[config.mk]
export PLATFORM = asap7
export DESIGN_NAME = vga_dither_output_flat
export DESIGN_NICKNAME = d
export VERILOG_FILES = /design/src/rtl/vga_dither_output_pkg.sv /design/src/rtl/vga_dither_output_if.sv /design/src/rtl/vga_dither_output_dither_cell.sv /design/src/rtl/vga_dither_output.sv /design/src/flat_wrapper.sv
export SDC_FILE = /design/constraint.sdc
export NUM_CORES = 1
export LEC_CHECK = 0
export BUFFER_PORTS_ARGS = -buffer_cell BUFx2_ASAP7_75t_R
export CAP_MARGIN = 20
export CORE_ASPECT_RATIO = 2
export CORE_MARGIN = 1
export CORE_UTILIZATION = 35
export CORNER = TC
export CTS_BUF_LIST = BUFx4_ASAP7_75t_R
export DETAILED_ROUTE_END_ITERATION = 6
export PLACE_DENSITY = 0.67
export SYNTH_ARGS = -nofsm -noshare
export SYNTH_HDL_FRONTEND = slang
export SYNTH_SLANG_ARGS = --single-unit
[constraint.sdc]
# times in ps, capacitances in fF
create_clock -name clk -period 327 [get_ports clk]
set_clock_uncertainty 15 [all_clocks]
set_input_delay 49.05 -clock clk [delete_from_list [all_inputs] [get_ports clk]]
set_output_delay 49.05 -clock clk [all_outputs]
set_load 1 [all_outputs]
[src/rtl/vga_dither_output_pkg.sv]
// Shared constants for the VGA dither back-end: image size, dither modes,
// region encoding and the 4x4 Bayer threshold matrix.
package vga_dither_output_pkg;

    localparam int IMG_DIM = 128;

    localparam logic [1:0] MODE_THRESH   = 2'd0;
    localparam logic [1:0] MODE_BAYER    = 2'd1;
    localparam logic [1:0] MODE_TEMPORAL = 2'd2;

    typedef enum logic [1:0] {
        REG_OTHER = 2'd0,
        REG_LEFT  = 2'd1,
        REG_RIGHT = 2'd2
    } region_t;

    // Nibble i holds B4[y][x] with i = 4*y + x.
    localparam logic [63:0] BAYER4 = 64'h5D7F_91B3_6E4C_A280;

    function automatic logic [3:0] bayer_m(input logic [1:0] x, input logic [1:0] y);
        logic [5:0] idx;
        idx = {y, x, 2'b00};
        return BAYER4[idx +: 4];
    endfunction

    function automatic logic [1:0] next_mode(input logic [1:0] m);
        return (m == MODE_TEMPORAL) ? MODE_THRESH : m + 2'd1;
    endfunction

endpackage

[src/rtl/vga_dither_output_if.sv]
// Signal bundle between the VGA controller / image BRAMs and the dither back-end.
interface vga_dither_output_if #(
    parameter int AW = 14
);
    logic [10:0]   hcount;
    logic [10:0]   vcount;
    logic          blank;
    logic          hs_in;
    logic          vs_in;
    logic          show_in;
    logic          show_out;
    logic          mode_step;
    logic [AW-1:0] addr_in;
    logic [7:0]    pix_in;
    logic [AW-1:0] addr_out;
    logic [7:0]    pix_out;
    logic          hs;
    logic          vs;
    logic          R;
    logic          G;
    logic          B;
    logic [1:0]    mode;

    modport master (
        output hcount, vcount, blank, hs_in, vs_in, show_in, show_out, mode_step,
        output pix_in, pix_out,
        input  addr_in, addr_out, hs, vs, R, G, B, mode
    );

    modport slave (
        input  hcount, vcount, blank, hs_in, vs_in, show_in, show_out, mode_step,
        input  pix_in, pix_out,
        output addr_in, addr_out, hs, vs, R, G, B, mode
    );
endinterface

[src/rtl/vga_dither_output_dither_cell.sv]
// Combinational 8-bit to 1-bit conversion: MSB threshold or Bayer ordered dither.
module dither_cell
    import vga_dither_output_pkg::*;
(
    input  logic [7:0] i_p,
    input  logic [1:0] i_x,
    input  logic [1:0] i_y,
    input  logic [1:0] i_mode,
    output logic       o_bit
);
    logic [3:0] w_m;
    logic [8:0] w_t;
    logic       w_ge;

    assign w_m  = bayer_m(i_x, i_y);
    // 16*M + 8 tops out at 248, so the 9-bit compare never overflows.
    assign w_t  = {1'b0, w_m, 4'b1000};
    assign w_ge = ({1'b0, i_p} >= w_t);

    always_comb begin
        o_bit = i_p[7];
        case (i_mode)
            MODE_BAYER, MODE_TEMPORAL: o_bit = w_ge;
            default:                   o_bit = i_p[7];
        endcase
    end
endmodule

[src/rtl/vga_dither_output.sv]
// Display back-end: BRAM addressing, 2-stage pixel/sync pipeline and
// per-frame dither mode switching for the left (input) and right (output) images.
module vga_dither_output #(
    parameter int IMG_DIM = vga_dither_output_pkg::IMG_DIM,
    parameter int AW      = 14
) (
    input  logic               clk,
    input  logic               rst,
    vga_dither_output_if.slave bus
);
    import vga_dither_output_pkg::*;

    localparam int          LOG  = $clog2(IMG_DIM);
    localparam logic [10:0] LIM  = 11'(IMG_DIM);
    localparam logic [10:0] LIM2 = 11'(2 * IMG_DIM);

    logic        w_v_in;
    logic        w_left;
    logic        w_right;
    region_t     w_region;
    logic        w_frame_start;
    logic [1:0]  w_pending_next;
    logic [1:0]  w_x;
    logic        w_bit_in;
    logic        w_bit_out;
    logic [2:0]  w_rgb_next;

    region_t     r_region;
    logic        r_blank;
    logic        r_show_in;
    logic        r_show_out;
    logic [1:0]  r_hlo;
    logic [1:0]  r_vlo;
    logic        r_hs1;
    logic        r_vs1;
    logic        r_hs;
    logic        r_vs;
    logic [2:0]  r_rgb;
    logic [10:0] r_vcount_prev;
    logic [1:0]  r_frame_cnt;
    logic [1:0]  r_mode;
    logic [1:0]  r_pending;

    assign w_v_in  = (bus.vcount < LIM);
    assign w_left  = w_v_in && (bus.hcount < LIM);
    assign w_right = w_v_in && (bus.hcount >= LIM) && (bus.hcount < LIM2);

    always_comb begin
        w_region = REG_OTHER;
        if (w_left)
            w_region = REG_LEFT;
        else if (w_right)
            w_region = REG_RIGHT;
    end

    assign bus.addr_in  = w_left  ? {bus.vcount[LOG-1:0], bus.hcount[LOG-1:0]} : '0;
    assign bus.addr_out = w_right ? {bus.vcount[LOG-1:0], bus.hcount[LOG-1:0]} : '0;

    assign w_frame_start  = (bus.vcount == 11'd0) && (r_vcount_prev != 11'd0);
    // A step landing on frame_start is folded in before the mode is loaded.
    assign w_pending_next = bus.mode_step ? next_mode(r_pending) : r_pending;

    assign w_x = (r_mode == MODE_TEMPORAL) ? (r_hlo + r_frame_cnt) : r_hlo;

    dither_cell u_cell_in (
        .i_p    (bus.pix_in),
        .i_x    (w_x),
        .i_y    (r_vlo),
        .i_mode (r_mode),
        .o_bit  (w_bit_in)
    );

    dither_cell u_cell_out (
        .i_p    (bus.pix_out),
        .i_x    (w_x),
        .i_y    (r_vlo),
        .i_mode (r_mode),
        .o_bit  (w_bit_out)
    );

    always_comb begin
        w_rgb_next = 3'b111;
        if (r_blank)
            w_rgb_next = 3'b000;
        else if (r_region == REG_LEFT && r_show_in)
            w_rgb_next = {3{w_bit_in}};
        else if (r_region == REG_RIGHT && r_show_out)
            w_rgb_next = {3{w_bit_out}};
    end

    always_ff @(posedge clk) begin
        if (rst) begin
            r_region      <= REG_OTHER;
            r_blank       <= 1'b0;
            r_show_in     <= 1'b0;
            r_show_out    <= 1'b0;
            r_hlo         <= 2'd0;
            r_vlo         <= 2'd0;
            r_hs1         <= 1'b1;
            r_vs1         <= 1'b1;
            r_hs          <= 1'b1;
            r_vs          <= 1'b1;
            r_rgb         <= 3'b000;
            r_vcount_prev <= 11'd0;
            r_frame_cnt   <= 2'd0;
            r_mode        <= MODE_THRESH;
            r_pending     <= MODE_THRESH;
        end else begin
            r_region      <= w_region;
            r_blank       <= bus.blank;
            r_show_in     <= bus.show_in;
            r_show_out    <= bus.show_out;
            r_hlo         <= bus.hcount[1:0];
            r_vlo         <= bus.vcount[1:0];
            r_hs1         <= bus.hs_in;
            r_vs1         <= bus.vs_in;
            r_hs          <= r_hs1;
            r_vs          <= r_vs1;
            r_rgb         <= w_rgb_next;
            r_vcount_prev <= bus.vcount;
            r_pending     <= w_pending_next;
            if (w_frame_start) begin
                r_frame_cnt <= r_frame_cnt + 2'd1;
                r_mode      <= w_pending_next;
            end
        end
    end

    assign bus.hs   = r_hs;
    assign bus.vs   = r_vs;
    assign bus.R    = r_rgb[2];
    assign bus.G    = r_rgb[1];
    assign bus.B    = r_rgb[0];
    assign bus.mode = r_mode;
endmodule

[src/flat_wrapper.sv]
// flat-port wrapper written by rule: the top's interface ports become plain ports
module vga_dither_output_flat import vga_dither_output_pkg::*;
#(
    parameter int IMG_DIM = vga_dither_output_pkg::IMG_DIM,
    parameter int AW      = 14
)
  (clk, rst, bus_hcount, bus_vcount, bus_blank, bus_hs_in, bus_vs_in, bus_show_in, bus_show_out, bus_mode_step, bus_pix_in, bus_pix_out, bus_addr_in, bus_addr_out, bus_hs, bus_vs, bus_R, bus_G, bus_B, bus_mode);
  vga_dither_output_if #(.AW(AW)) bus_i ();
  input  logic clk;
  input  logic rst;
  input wire logic [$bits(bus_i.hcount)-1:0] bus_hcount;
  input wire logic [$bits(bus_i.vcount)-1:0] bus_vcount;
  input wire logic [$bits(bus_i.blank)-1:0] bus_blank;
  input wire logic [$bits(bus_i.hs_in)-1:0] bus_hs_in;
  input wire logic [$bits(bus_i.vs_in)-1:0] bus_vs_in;
  input wire logic [$bits(bus_i.show_in)-1:0] bus_show_in;
  input wire logic [$bits(bus_i.show_out)-1:0] bus_show_out;
  input wire logic [$bits(bus_i.mode_step)-1:0] bus_mode_step;
  input wire logic [$bits(bus_i.pix_in)-1:0] bus_pix_in;
  input wire logic [$bits(bus_i.pix_out)-1:0] bus_pix_out;
  output wire logic [$bits(bus_i.addr_in)-1:0] bus_addr_in;
  output wire logic [$bits(bus_i.addr_out)-1:0] bus_addr_out;
  output wire logic [$bits(bus_i.hs)-1:0] bus_hs;
  output wire logic [$bits(bus_i.vs)-1:0] bus_vs;
  output wire logic [$bits(bus_i.R)-1:0] bus_R;
  output wire logic [$bits(bus_i.G)-1:0] bus_G;
  output wire logic [$bits(bus_i.B)-1:0] bus_B;
  output wire logic [$bits(bus_i.mode)-1:0] bus_mode;
  assign bus_i.hcount = bus_hcount;
  assign bus_i.vcount = bus_vcount;
  assign bus_i.blank = bus_blank;
  assign bus_i.hs_in = bus_hs_in;
  assign bus_i.vs_in = bus_vs_in;
  assign bus_i.show_in = bus_show_in;
  assign bus_i.show_out = bus_show_out;
  assign bus_i.mode_step = bus_mode_step;
  assign bus_i.pix_in = bus_pix_in;
  assign bus_i.pix_out = bus_pix_out;
  assign bus_addr_in = bus_i.addr_in;
  assign bus_addr_out = bus_i.addr_out;
  assign bus_hs = bus_i.hs;
  assign bus_vs = bus_i.vs;
  assign bus_R = bus_i.R;
  assign bus_G = bus_i.G;
  assign bus_B = bus_i.B;
  assign bus_mode = bus_i.mode;
  vga_dither_output #(.IMG_DIM(IMG_DIM), .AW(AW)) u_core (.clk(clk), .rst(rst), .bus(bus_i));
endmodule
==> results of run 1 <==
[cell families after synthesis]
family	Yosys count	share of synthesized area (%)
simple gates	80	36.1
flops	29	42.1
buf+inv	22	6.10
compound gates	15	8.85
xor+xnor	7	5.59
fa+ha+maj	2	1.31
[per-layer routing]
metal  up-vias  wire (µm)
M3         100        218
M6           0          0
M4          35         59
M1         692          -
M5           0         33
M7           -          0
M2         797        131
[power by group through the flow]
stage               sequential (µW)  combinational (µW)  clock, µW
floorplan                       113                16.4          0
global placement                114                28.4          0
detailed placement              114                28.5          0
CTS                             110                30.2       71.2
global route                    110                32.0       74.4
finish                          110                30.4       69.1
[state kept, by name (all words and copies together) (netlist names), 2 cells and up]
register	cells
u_core.bus.mode	2
u_core.r_frame_cnt	2
u_core.r_hlo	2
u_core.r_pending	2
u_core.r_region	2
u_core.r_vcount_prev	11
[cell type report]
cell class / count / area (µm²)
clock buffer: 6 / 0.612
clock inverter: 2 / 0.117
fill: 309 / 26.7
inverter: 13 / 0.569
multi-input combinational: 104 / 10.4
sequential: 29 / 8.46
tap: 78 / 2.27
timing repair buffer: 89 / 6.56
[worst max-delay path: cells and delay by family]
| kind | cells | cell delay (ps) |
|---|---|---|
| simple gates | 3 | 118 |
| buf+inv | 4 | 76 |
[repair_timing]
action,CTS,global route
hold buffers,8,2
setup endpoints to repair,0,0
endpoints found under the hold margin,8,2
[how the worst max path moves through the flow]
stage	startpoint	endpoint
2_1_floorplan	bus_vcount[10]	u_core.r_frame_cnt[0]
3_3_place_gp	bus_vcount[10]	u_core.r_frame_cnt[0]
3_5_place_dp	bus_vcount[10]	u_core.r_frame_cnt[0]
4_1_cts	bus_vcount[10]	bus_addr_out[4]
5_1_grt	bus_vcount[10]	bus_addr_out[4]
6_report	bus_vcount[10]	bus_addr_out[7]
[cell usage in the layout (no fill, tap or decap), drive strengths merged]
master	instances
OR5	2
AND4	4
OR3	7
XOR2	2
NOR2	3
AOI211	2
NAND2	2
OR4	4
OA22	2
OR2	3
XNOR2	5
AND2	34
AND3	20
INV	15
AO21	5
OA21	2
AND5	1
OA211	1
BUF	95
AO221	1
MAJ	2
OAI21	2
DFFHQN	29
[stage by stage]
stage	instance area (µm²)	worst slack, ps	util (%)
after global routing	29.0	12.6	52.0
after floorplan	20.1	39.4	-
final	29.0	18.9	52.0
after global placement	27.5	9.53	49.4
after detailed placement	27.5	8.34	49.4
after CTS	28.9	17.7	51.8
[synth_stat cells]
library cell	instances	share of area, %
AOI211x1_ASAP7_75t_R	2	1.7
MAJx2_ASAP7_75t_R	2	1.3
OA21x2_ASAP7_75t_R	2	1.0
NAND2x1_ASAP7_75t_R	2	0.87
AND4x1_ASAP7_75t_R	4	2.0
AND2x2_ASAP7_75t_R	34	15
OR4x2_ASAP7_75t_R	1	0.58
DFFHQNx1_ASAP7_75t_R	29	42
AO221x1_ASAP7_75t_R	1	0.73
AND3x1_ASAP7_75t_R	19	8.3
OAI21x1_ASAP7_75t_R	2	1.2
OR5x2_ASAP7_75t_R	1	0.65
OR4x1_ASAP7_75t_R	3	1.5
NOR2x1_ASAP7_75t_R	3	1.3
OA22x2_ASAP7_75t_R	2	1.5
AND5x1_ASAP7_75t_R	1	0.58
AND3x2_ASAP7_75t_R	1	0.51
XOR2x2_ASAP7_75t_R	2	1.6
AO21x1_ASAP7_75t_R	5	2.2
INVx1_ASAP7_75t_R	13	2.8
OR5x1_ASAP7_75t_R	1	0.58
OR3x1_ASAP7_75t_R	7	3.0
XNOR2x2_ASAP7_75t_R	5	4.0
OR2x2_ASAP7_75t_R	3	1.3
BUFx2_ASAP7_75t_R	9	3.3
OA211x2_ASAP7_75t_R	1	0.58
==> results list, run 1 <==
- Clock Root Buffer: BUFx4_ASAP7_75t_R
- In this run the standard cell core region covers between 50 and 60 µm².
- Detailed-route DRC error count: 0
- Post-synthesis instance area: 20.1 µm²
- For this run, the register share of the synthesized area comes to a little over two fifths.
- Number of placement rows: 39
- Area added between synthesis and finish: 44.3%
* Crit Path Max Fanout: 8
- The number of antenna diodes in the final layout is 0.
- Unrepaired setup endpoints after global routing: no
* DIE HEIGHT: ~13 µm
* Dpl hpwl: around 370 µm
* Finish-stage setup viols: 0
- At the worst endpoint, the arrival time is between 200 and 250 ps.
* Worst ir drop on vdd: approximately 3200 µV
* H-tree levels: 2
- M2 demand-to-capacity share in global routing: a little under a tenth
- Status: completed
- The global routing stage identified its most utilized layer as M3.
- In the synthesized netlist, the number of instances is between 150 and 200.
- Number of cell instances on the worst register-to-register path: 6
- Wire length per cell after detailed routing: between 1 and 1.5 µm
- Counting every sink on the clock net gives 29.
- The tightest min-delay check is of the in2reg type.
- R2R Path Start: u_core.r_vcount_prev[0]
- Port Buffers: between 70 and 80
- The via count of the first global-routing pass came to roughly 1,700.
- Clock tree synthesis inserted a total of 5 buffers.
* Critical-path cell list: BUFx2, OR4x1, OR4x2, INVx1, BUFx3, AND3x1, BUFx2
- Share of cells above drive strength 1: 62.1%
* Final-report max-slew violation count: 0
* Worst max-slew margin expressed relative to the limit: 79.0%
* Post-layout minimum cycle time: approximately 310 ps
* Worst Hold Slack: ~2.5 ps
- Share of power burned in the clock network: 33.0%
* Req. time, crit path: between 200 and 300 ps
- For hold timing, the worst endpoint is u_core.bus.mode[1].
- Setup TNS Final: 0 ps
- First-pass GRT wire length: just under 700 µm
- Insertion delay to the later sink of the worst-skew pair: ~54 ps
- The final layout contains routed wiring with a total length of roughly 440 µm.
- Register-to-register path setup slack: 48 ps
* Ports: 81
- Portion of total power attributed to sequential cells: between 50% and 60%
* Static Leakage: around 0.027 µW
- The netlist uses 26 different library cells.
- The worst setup path is launched from an input pin.
- Net switching is 23.4% of the power.
* Number of gates resized after CTS: 0
- The worst register-to-register path ends at u_core.r_rgb[1].
- Global routing consumed, on the M4 layer, 3.99% of the routing resources.
- Across every metal layer, demand over resource in global routing totals ~6%.
- Dividing the final minimum period by the clock period gives between 90% and 100%.
* Cell mode on critical path: BUFx2_ASAP7_75t_R
- After the last flow step, the layout net total stands at roughly 290.
- For this design the ratio of total power to cell area is approximately 7200 nW/µm².
- Number of vias in the routed layout: around 1,600
* Horiz. Die Dim: between 7 and 8 µm
- Initial detailed-routing violation count: 13
- For this run, the number of Yosys warnings is 1.
- Clock-pin slew was measured on the worst setup and hold paths at about 19 ps.
- Setup Fix Bufs, Post-CTS: 0
* Mean Syn Cell Area: 0.130 µm²
- Switching power total: between 40 and 50 µW
* Comb pwr share: ~14%
* TritonCTS clock tree: done
* Clock buffer depth: 2
- The count of nets left with antenna violations once routing finished came out at 0.
* Net Count, Synth: roughly 200
- The setup path with the least slack is of type in2out.
* Final global-route overflow total: 0
- Average vias per placed instance: between 5 and 6
- The floorplan step defined a die boundary enclosing 93.5 µm².
- For this configuration, the core starts out at a cell density of between 30% and 40%.
* Dpl cells: 303
* Tot Pwr: ~210 µW
- Fraction of M3 tracks used by global routing: roughly an eighth
- The worst hold path begins at rst.
- Max-cap violations: 0
* Pin count of the biggest net entering global routing: 19
* Internal power of the cells: ~160 µW
- Slew of the pin with the lowest slew margin: just under 70 ps
- For this design, the slowest cell found on the critical path is OR4x2_ASAP7_75t_R.
* Weighted congestion at the end of routability-driven global placement: between 0.5 and 0.6
- Nature of the critical path endpoint: output port
- The final hold violation count was 0.
* Drt first pass iters: 2
- In this design, the stage delay of the slowest critical-path cell is ~49 ps.
- Post-synthesis sequential element count: 29
- Maximum clock frequency: 3250 MHz
- The finished layout holds between 300 and 400 standard cells, fillers aside.
- Along the worst hold path, the cell count comes to 2.
Power figures use the tool's default switching activity.
==> run 2, diff against run 1 <==
CORE_MARGIN = 0.75   (was 1)
CORE_UTILIZATION = 41   (was 35)
PLACE_DENSITY = 0.76   (was 0.67)
==> run 2 against run 1 <==
Net effect: register-to-register slack about the same; critical path depth unchanged; die area down 21%; sequential share of layout area up 0.77 points; routed wire length down 11%; critical path type unchanged; largest power group unchanged.
==> results list, run 2 (synthesis results as in run 1) <==
- Final global-route overflow total: 0
- The setup path with the least slack is of type in2out.
* Dpl cells: a little under 300
- between 80 and 90 I/O pins were placed.
- Post-layout minimum cycle time: roughly 300 ps
- Critical path's top delay family: simple AND/OR/NAND/NOR gates
- After clock tree synthesis, the setup repair step added 0 buffers.
- Data arrival time of the critical path: 245 ps
- From synthesis to final layout, the design area changed by 40.6%.
- Across every metal layer, demand over resource in global routing totals roughly 7%.
- The clock tree synthesis step divided the H-tree into 2 levels.
* Number of CTS-inserted buffers: 5
- Final period utilization: between 90% and 100%
* Maximum clock frequency: approximately 3200 MHz
- Clock-pin slew was measured on the worst setup and hold paths at 17 ps.
- In this run the most critical hold path is launched from bus_vcount[9].
- For the worst flop-to-flop path, the logic depth is 6.
- The run finished with clean final reports.
- After routing, the total negative slack on setup checks comes to 0 ps.
- Crit path buffers/inverters: 4
- CTS saw 29 sinks.
- Nets: 281
- Top register by number of flip-flops: u_core.r_vcount_prev
- Drt first pass iters: 2
- Area post-placement: 27.4 µm²
- The worst hold path belongs to the class in2reg.
- The signal on the critical path passes through BUFx2, OR4x1, OR4x2, INVx1, BUFx3, AND3x1, BUFx2.
- Leaving out fill and tap cells, the most frequent cell in the layout is BUFx2_ASAP7_75t_R.
- Endpoint of the most critical setup path: bus_addr_out[8]
- The worst pin sits at a relative slew slack of between 70% and 80%.
- The clock reaches the later pin of the worst-skew pair after 52 ps.
- Leaving out fill and tap cells, the most frequent cells in the layout are 77 x BUFx2_ASAP7_75t_R, 34 x AND2x2_ASAP7_75t_R, 29 x DFFHQNx1_ASAP7_75t_R.
* Unrepaired setup endpoints after global routing: no
* Stages on the worst setup path: 7
* Flip-flop count of the largest register after layout: 11
- The worst hold path passes through 2 cells.
* Total die area: 73.5 µm²
- The critical path starts at bus_vcount[10].
* Filler cell count: 243
* Clock buffer depth: 2
- Worst ir drop on vdd: 2860 µV
- Wire length per cell after detailed routing: 1.28 µm
- The first global-routing pass estimated around 660 µm of wire.
- The repair_antennas step left the layout with diodes totalling 0.
- Setup violations remaining at the end of the flow were counted as 0.
- Overall power consumption after layout is estimated at just over 200 µW.
- Measured on the finished design, the core utilization comes to between 50% and 60%.
- Cell with the largest stage delay on the worst path: OR4x2_ASAP7_75t_R
* Req. time, crit path: about 260 ps
- Share of cells above drive strength 1: between 60% and 70%
- Final-report max-slew violation count: 0
* Endpoint of the worst register-to-register path: u_core.r_rgb[1]
- Hold repair after CTS inserted 3 buffers.
- Once the clock tree was built, the resizer swapped 0 gates to a different size.
- STA classifies the critical path endpoint as an output port.
- Entering global routing, the biggest net connects 20 pins.
- Slew of the pin with the lowest slew margin: between 60 and 70 ps
* Initial detailed-routing violation count: 21
* DIE HEIGHT: between 10 and 15 µm
- The floorplan step defined a core boundary enclosing approximately 48 µm².
* Dpl hpwl: ~340 µm
- TritonCTS built the clock tree.
* Max stage delay on crit path: between 40 and 50 ps
- From left edge to right edge, the die measures 6.45 µm.
- Number of vias in the routed layout: 1,574
* Number of placement rows: 36
* Port Buffers: 74
- In the routed layout, each cell is associated on average with a via count of roughly 5.1.
* Weighted congestion at the end of routability-driven global placement: roughly 0.53
- Non-filler cells in the finished layout: 307
- Register-to-register path setup slack: 48 ps
- Static Leakage: approximately 0.026 µW
- Summed over all layers, the routed wires come to about 390 µm.
- In this run the power density over the cells is 7250 nW/µm².
* R2R Path Start: u_core.r_vcount_prev[0]
* Clock Root Buffer: BUFx4_ASAP7_75t_R
- Detailed-route DRC error count: 0
* Crit Path Max Fanout: 9
* Hold Violations, Final: 0
- In this design, the critical path's most frequently occurring cell is BUFx2_ASAP7_75t_R.
* Starting utilization of the core area: a little over two fifths
* Max-cap violations: 0
* Worst setup SP type: input pin
- The via count of the first global-routing pass was 1,644.
- After routing the design area is approximately 28 µm².
* Final antenna-violating net count: 0
-- run 2: changes by cell type in the layout (fill, tap and decap cells not counted), sizes merged --
cell,delta
BUF,-7
INV,-1
-- run 2: cell type report --
| cell class | instances | area (µm²) | share of cell area, % |
|---|---|---|---|
| Sequential cell | 29 | 8.46 | 29.9 |
| Clock buffer | 6 | 0.612 | 2.17 |
| Multi-Input combinational cell | 104 | 10.4 | 36.8 |
| Tap cell | 72 | 2.10 | 7.43 |
| Timing Repair Buffer | 82 | 6.05 | 21.4 |
| Clock inverter | 1 | 0.0583 | 0.206 |
| Inverter | 13 | 0.569 | 2.01 |
-- run 2: routing by layer --
metal / global-route usage (%) / part of all wire, % / wire [µm]
M6: 0 / 0 / 0
M2: 11.6 / 32 / 127
M3: 15.2 / 52 / 205
M4: 3.81 / 9.4 / 37
M7: 0 / 0 / 0
M5: 3.59 / 6.1 / 24
-- run 2: worst min-delay path by stage --
stage                                    to
finish              u_core.r_vcount_prev[9]
global route        u_core.r_vcount_prev[9]
global placement              u_core.bus.vs
floorplan                     u_core.bus.hs
CTS                 u_core.r_vcount_prev[9]
detailed placement            u_core.bus.hs
-- run 2: where the power goes --
part / leakage (µW) / internal (µW) / switching (µW) / total [µW]
sequential: 0.00652 / 108 / 2.14 / 110
clock: 0.000767 / 33.7 / 32.2 / 65.9
combinational: 0.0191 / 17.1 / 11.8 / 29.0
-- run 2: stage by stage --
step	worst slack (ps)	hold WS, ps
final	18.0	2.10
after global placement	10.4	32.6
after CTS	17.6	1.78
after global routing	10.6	0.635
after detailed placement	7.59	32.6
after floorplan	39.4	30.7
==> run 3, diff against run 2 <==
clock period = 350 ps   (was 327 ps; I/O delays follow)
==> run 3 against run 2 <==
Net effect: worst hold slack improved by 0.25 ps; register-to-register slack better by 24 ps; sequential share of layout area is 0.17 points higher; worst setup slack improved by 12 ps; clock-buffer cell count stayed put; critical path type unchanged.
==> results list, run 3 (synthesis results as in run 1) <==
- Worst hold start: bus_blank
* Setup Fix Bufs, Post-CTS: 0
* Share of cells above drive strength 1: ~60%
* Worst setup SP type: input pin
* Number of buffers inserted by hold repair at cts: 0
- Maximum clock frequency: around 3100 MHz
* Crit Path Max Fanout: 11
- The clock net in this run drives a total of 29 sinks.
- Dividing the detail-routed wire length by the instance count gives roughly 1.3 µm.
- Hold Violations, Final: 0
- Global routing consumed, over all layers together, 6.83% of the routing resources.
- Fraction of M3 tracks used by global routing: between 10% and 20%
* Reg clk slew, reported paths: 19 ps
- The run finished with clean final reports.
- Worst min-delay path category: in2reg
- Headroom to the max-slew limit came out at approximately four fifths.
- Switching power total: ~44 µW
- TritonCTS clock tree: done
- The via count of the first global-routing pass was between 1,500 and 2,000.
- The H-tree generated during clock tree synthesis spans 2 levels.
- Final antenna-violating net count: 0
- Port Buffers: 74
* Unrepaired setup endpoints after global routing: no
- Of the total power, the share spent switching nets is 23.1%.
* GRT Max-Usage Layer: M3
- In this run the clock root is driven by a BUFx4_ASAP7_75t_R.
- Pin count of the biggest net entering global routing: 21
- Area post-placement: between 20 and 30 µm²
- Nature of the critical path endpoint: output port
- Data arrival time of the critical path: approximately 250 ps
* Initial detailed-routing violation count: 21
* Comb pwr share: between 10% and 20%
* Drt first pass iters: 4
* Final global-route overflow total: 0
- The floorplan step set the die width to around 6.4 µm.
* Number of placement rows: 36
- Insertion delay to the later sink of the worst-skew pair: between 50 and 60 ps
- Number of vias in the routed layout: ~1,600
- First-pass GRT wire length: approximately 640 µm
- Post-layout minimum cycle time: about 320 ps
- R2R Path Start: u_core.r_vcount_prev[0]
- For the final routed database, the setup TNS stands at 0 ps.
- Nets: between 200 and 300
* Slew of the pin with the lowest slew margin: between 60 and 70 ps
- Worst-case setup slack after placement: approximately 28 ps
- Number of gates resized after CTS: 0
* Worst ir drop on vdd: around 2700 µV
* Average vias per placed instance: slightly above 5
- In the global route stage, M2 resource usage came out at a little over a tenth.
- Commonest non-fill, non-tap cells in the layout: 74 x BUFx2_ASAP7_75t_R, 34 x AND2x2_ASAP7_75t_R, 29 x DFFHQNx1_ASAP7_75t_R
- Share of power burned in the clock network: between 30% and 40%
- Routed Wire Length: about 390 µm
- Power spread over the standard cell area amounts to between 6000 and 7000 nW/µm².
- By startpoint and endpoint, the worst setup path is classified as in2out.
* Final instance area: between 20 and 30 µm²
- In this run the standard cell core region covers about 48 µm².
- Detailed-route DRC error count: 0
* Number of CTS-inserted buffers: 5
- Detailed placement finished with a half-perimeter wire length of around 340 µm.
* Total die area: roughly 74 µm²
- Power comes to 193 µW.
- Ranked by flip-flop count, first place goes to u_core.r_vcount_prev.
- The library cell used most frequently in the layout, excluding fill and tap cells, is BUFx2_ASAP7_75t_R.
* Portion of total power attributed to sequential cells: a little over half
* Internal power of the cells: between 100 and 150 µW
- Across all setup checks in the final design, the least slack found is about 30 ps.
- Data on the critical path is required at its endpoint by around 280 ps.
- The critical path starts at bus_vcount[10].
- Clock buffer depth: 2
- GR M4 Demand/Resource: about 3.9%
* Final-report max-slew violation count: 0
- Summed over all cells, the static leakage comes to approximately 0.026 µW.
- Max-cap violations in this run came to 0.
- The worst path uses roughly nine tenths of the clock period.
- 0 antenna diodes ended up in the layout.
- Weighted congestion at the end of routability-driven global placement: approximately 0.53
- Once the floorplan was initialized, standard cells occupied approximately 42% of the core.
- DIE HEIGHT: between 10 and 15 µm
* Area added between synthesis and finish: 39.8%
* Flip-flop count of the largest register after layout: 11
* Ports: 81
* Finish-stage setup viols: 0
-- run 3: changes by cell type in the layout (fill, tap and decap cells not counted), sizes merged --
| cell | before | now |
|---|---|---|
| BUF | 88 | 85 |
| INV | 14 | 15 |
-- run 3: stage by stage --
step | std cells | hold WS, ps | utilization (%)
2_1_floorplan | 155 | 30.7 | -
3_3_place_gp | 297 | 31.1 | 57.3
3_5_place_dp | 297 | 31.4 | 57.3
4_1_cts | 305 | 1.63 | 58.8
5_1_grt | 305 | 0.910 | 58.8
6_report | 305 | 2.35 | 58.8
-- run 3: power groups by stage --
stage               sequential, µW  combinational (µW)  clock (µW)
finish                         103                26.3        63.9
global route                   103                27.8        67.5
CTS                            103                26.5        64.8
detailed placement             106                26.4           0
global placement               106                26.3           0
floorplan                      106                15.3           0
-- run 3: routing by layer --
metal  wire length, µm  part of all wire, %
M6                   0                    0
M3                 196                   51
M2                 118                   31
M5                  25                  6.5
M4                  45                   12
M7                   0                    0
-- run 3: worst paths after layout --
path / end / slack, ps / cells after the start
worst min-delay path: u_core.r_blank / 2 / 2
worst min register to register: u_core.bus.hs / 31 / 1
worst max register to register: u_core.r_rgb[1] / 72 / 6
worst max-delay path: bus_addr_out[4] / 30 / 7
-- run 3: layout make-up --
class                           instances  area [µm²]
Fill cell                             280        19.7
Multi-Input combinational cell        104        10.4
Sequential cell                        29        8.46
Timing Repair Buffer                   79        5.83
Tap cell                               72        2.10
Clock buffer                            6       0.612
Inverter                               13       0.569
Clock inverter                          2       0.117
-- run 3: critical path: stages --
cell,delay (ps)
BUFx2_ASAP7_75t_R,16
OR4x1_ASAP7_75t_R,43
OR4x2_ASAP7_75t_R,50
INVx1_ASAP7_75t_R,15
BUFx3_ASAP7_75t_R,28
AND3x1_ASAP7_75t_R,27
BUFx2_ASAP7_75t_R,20
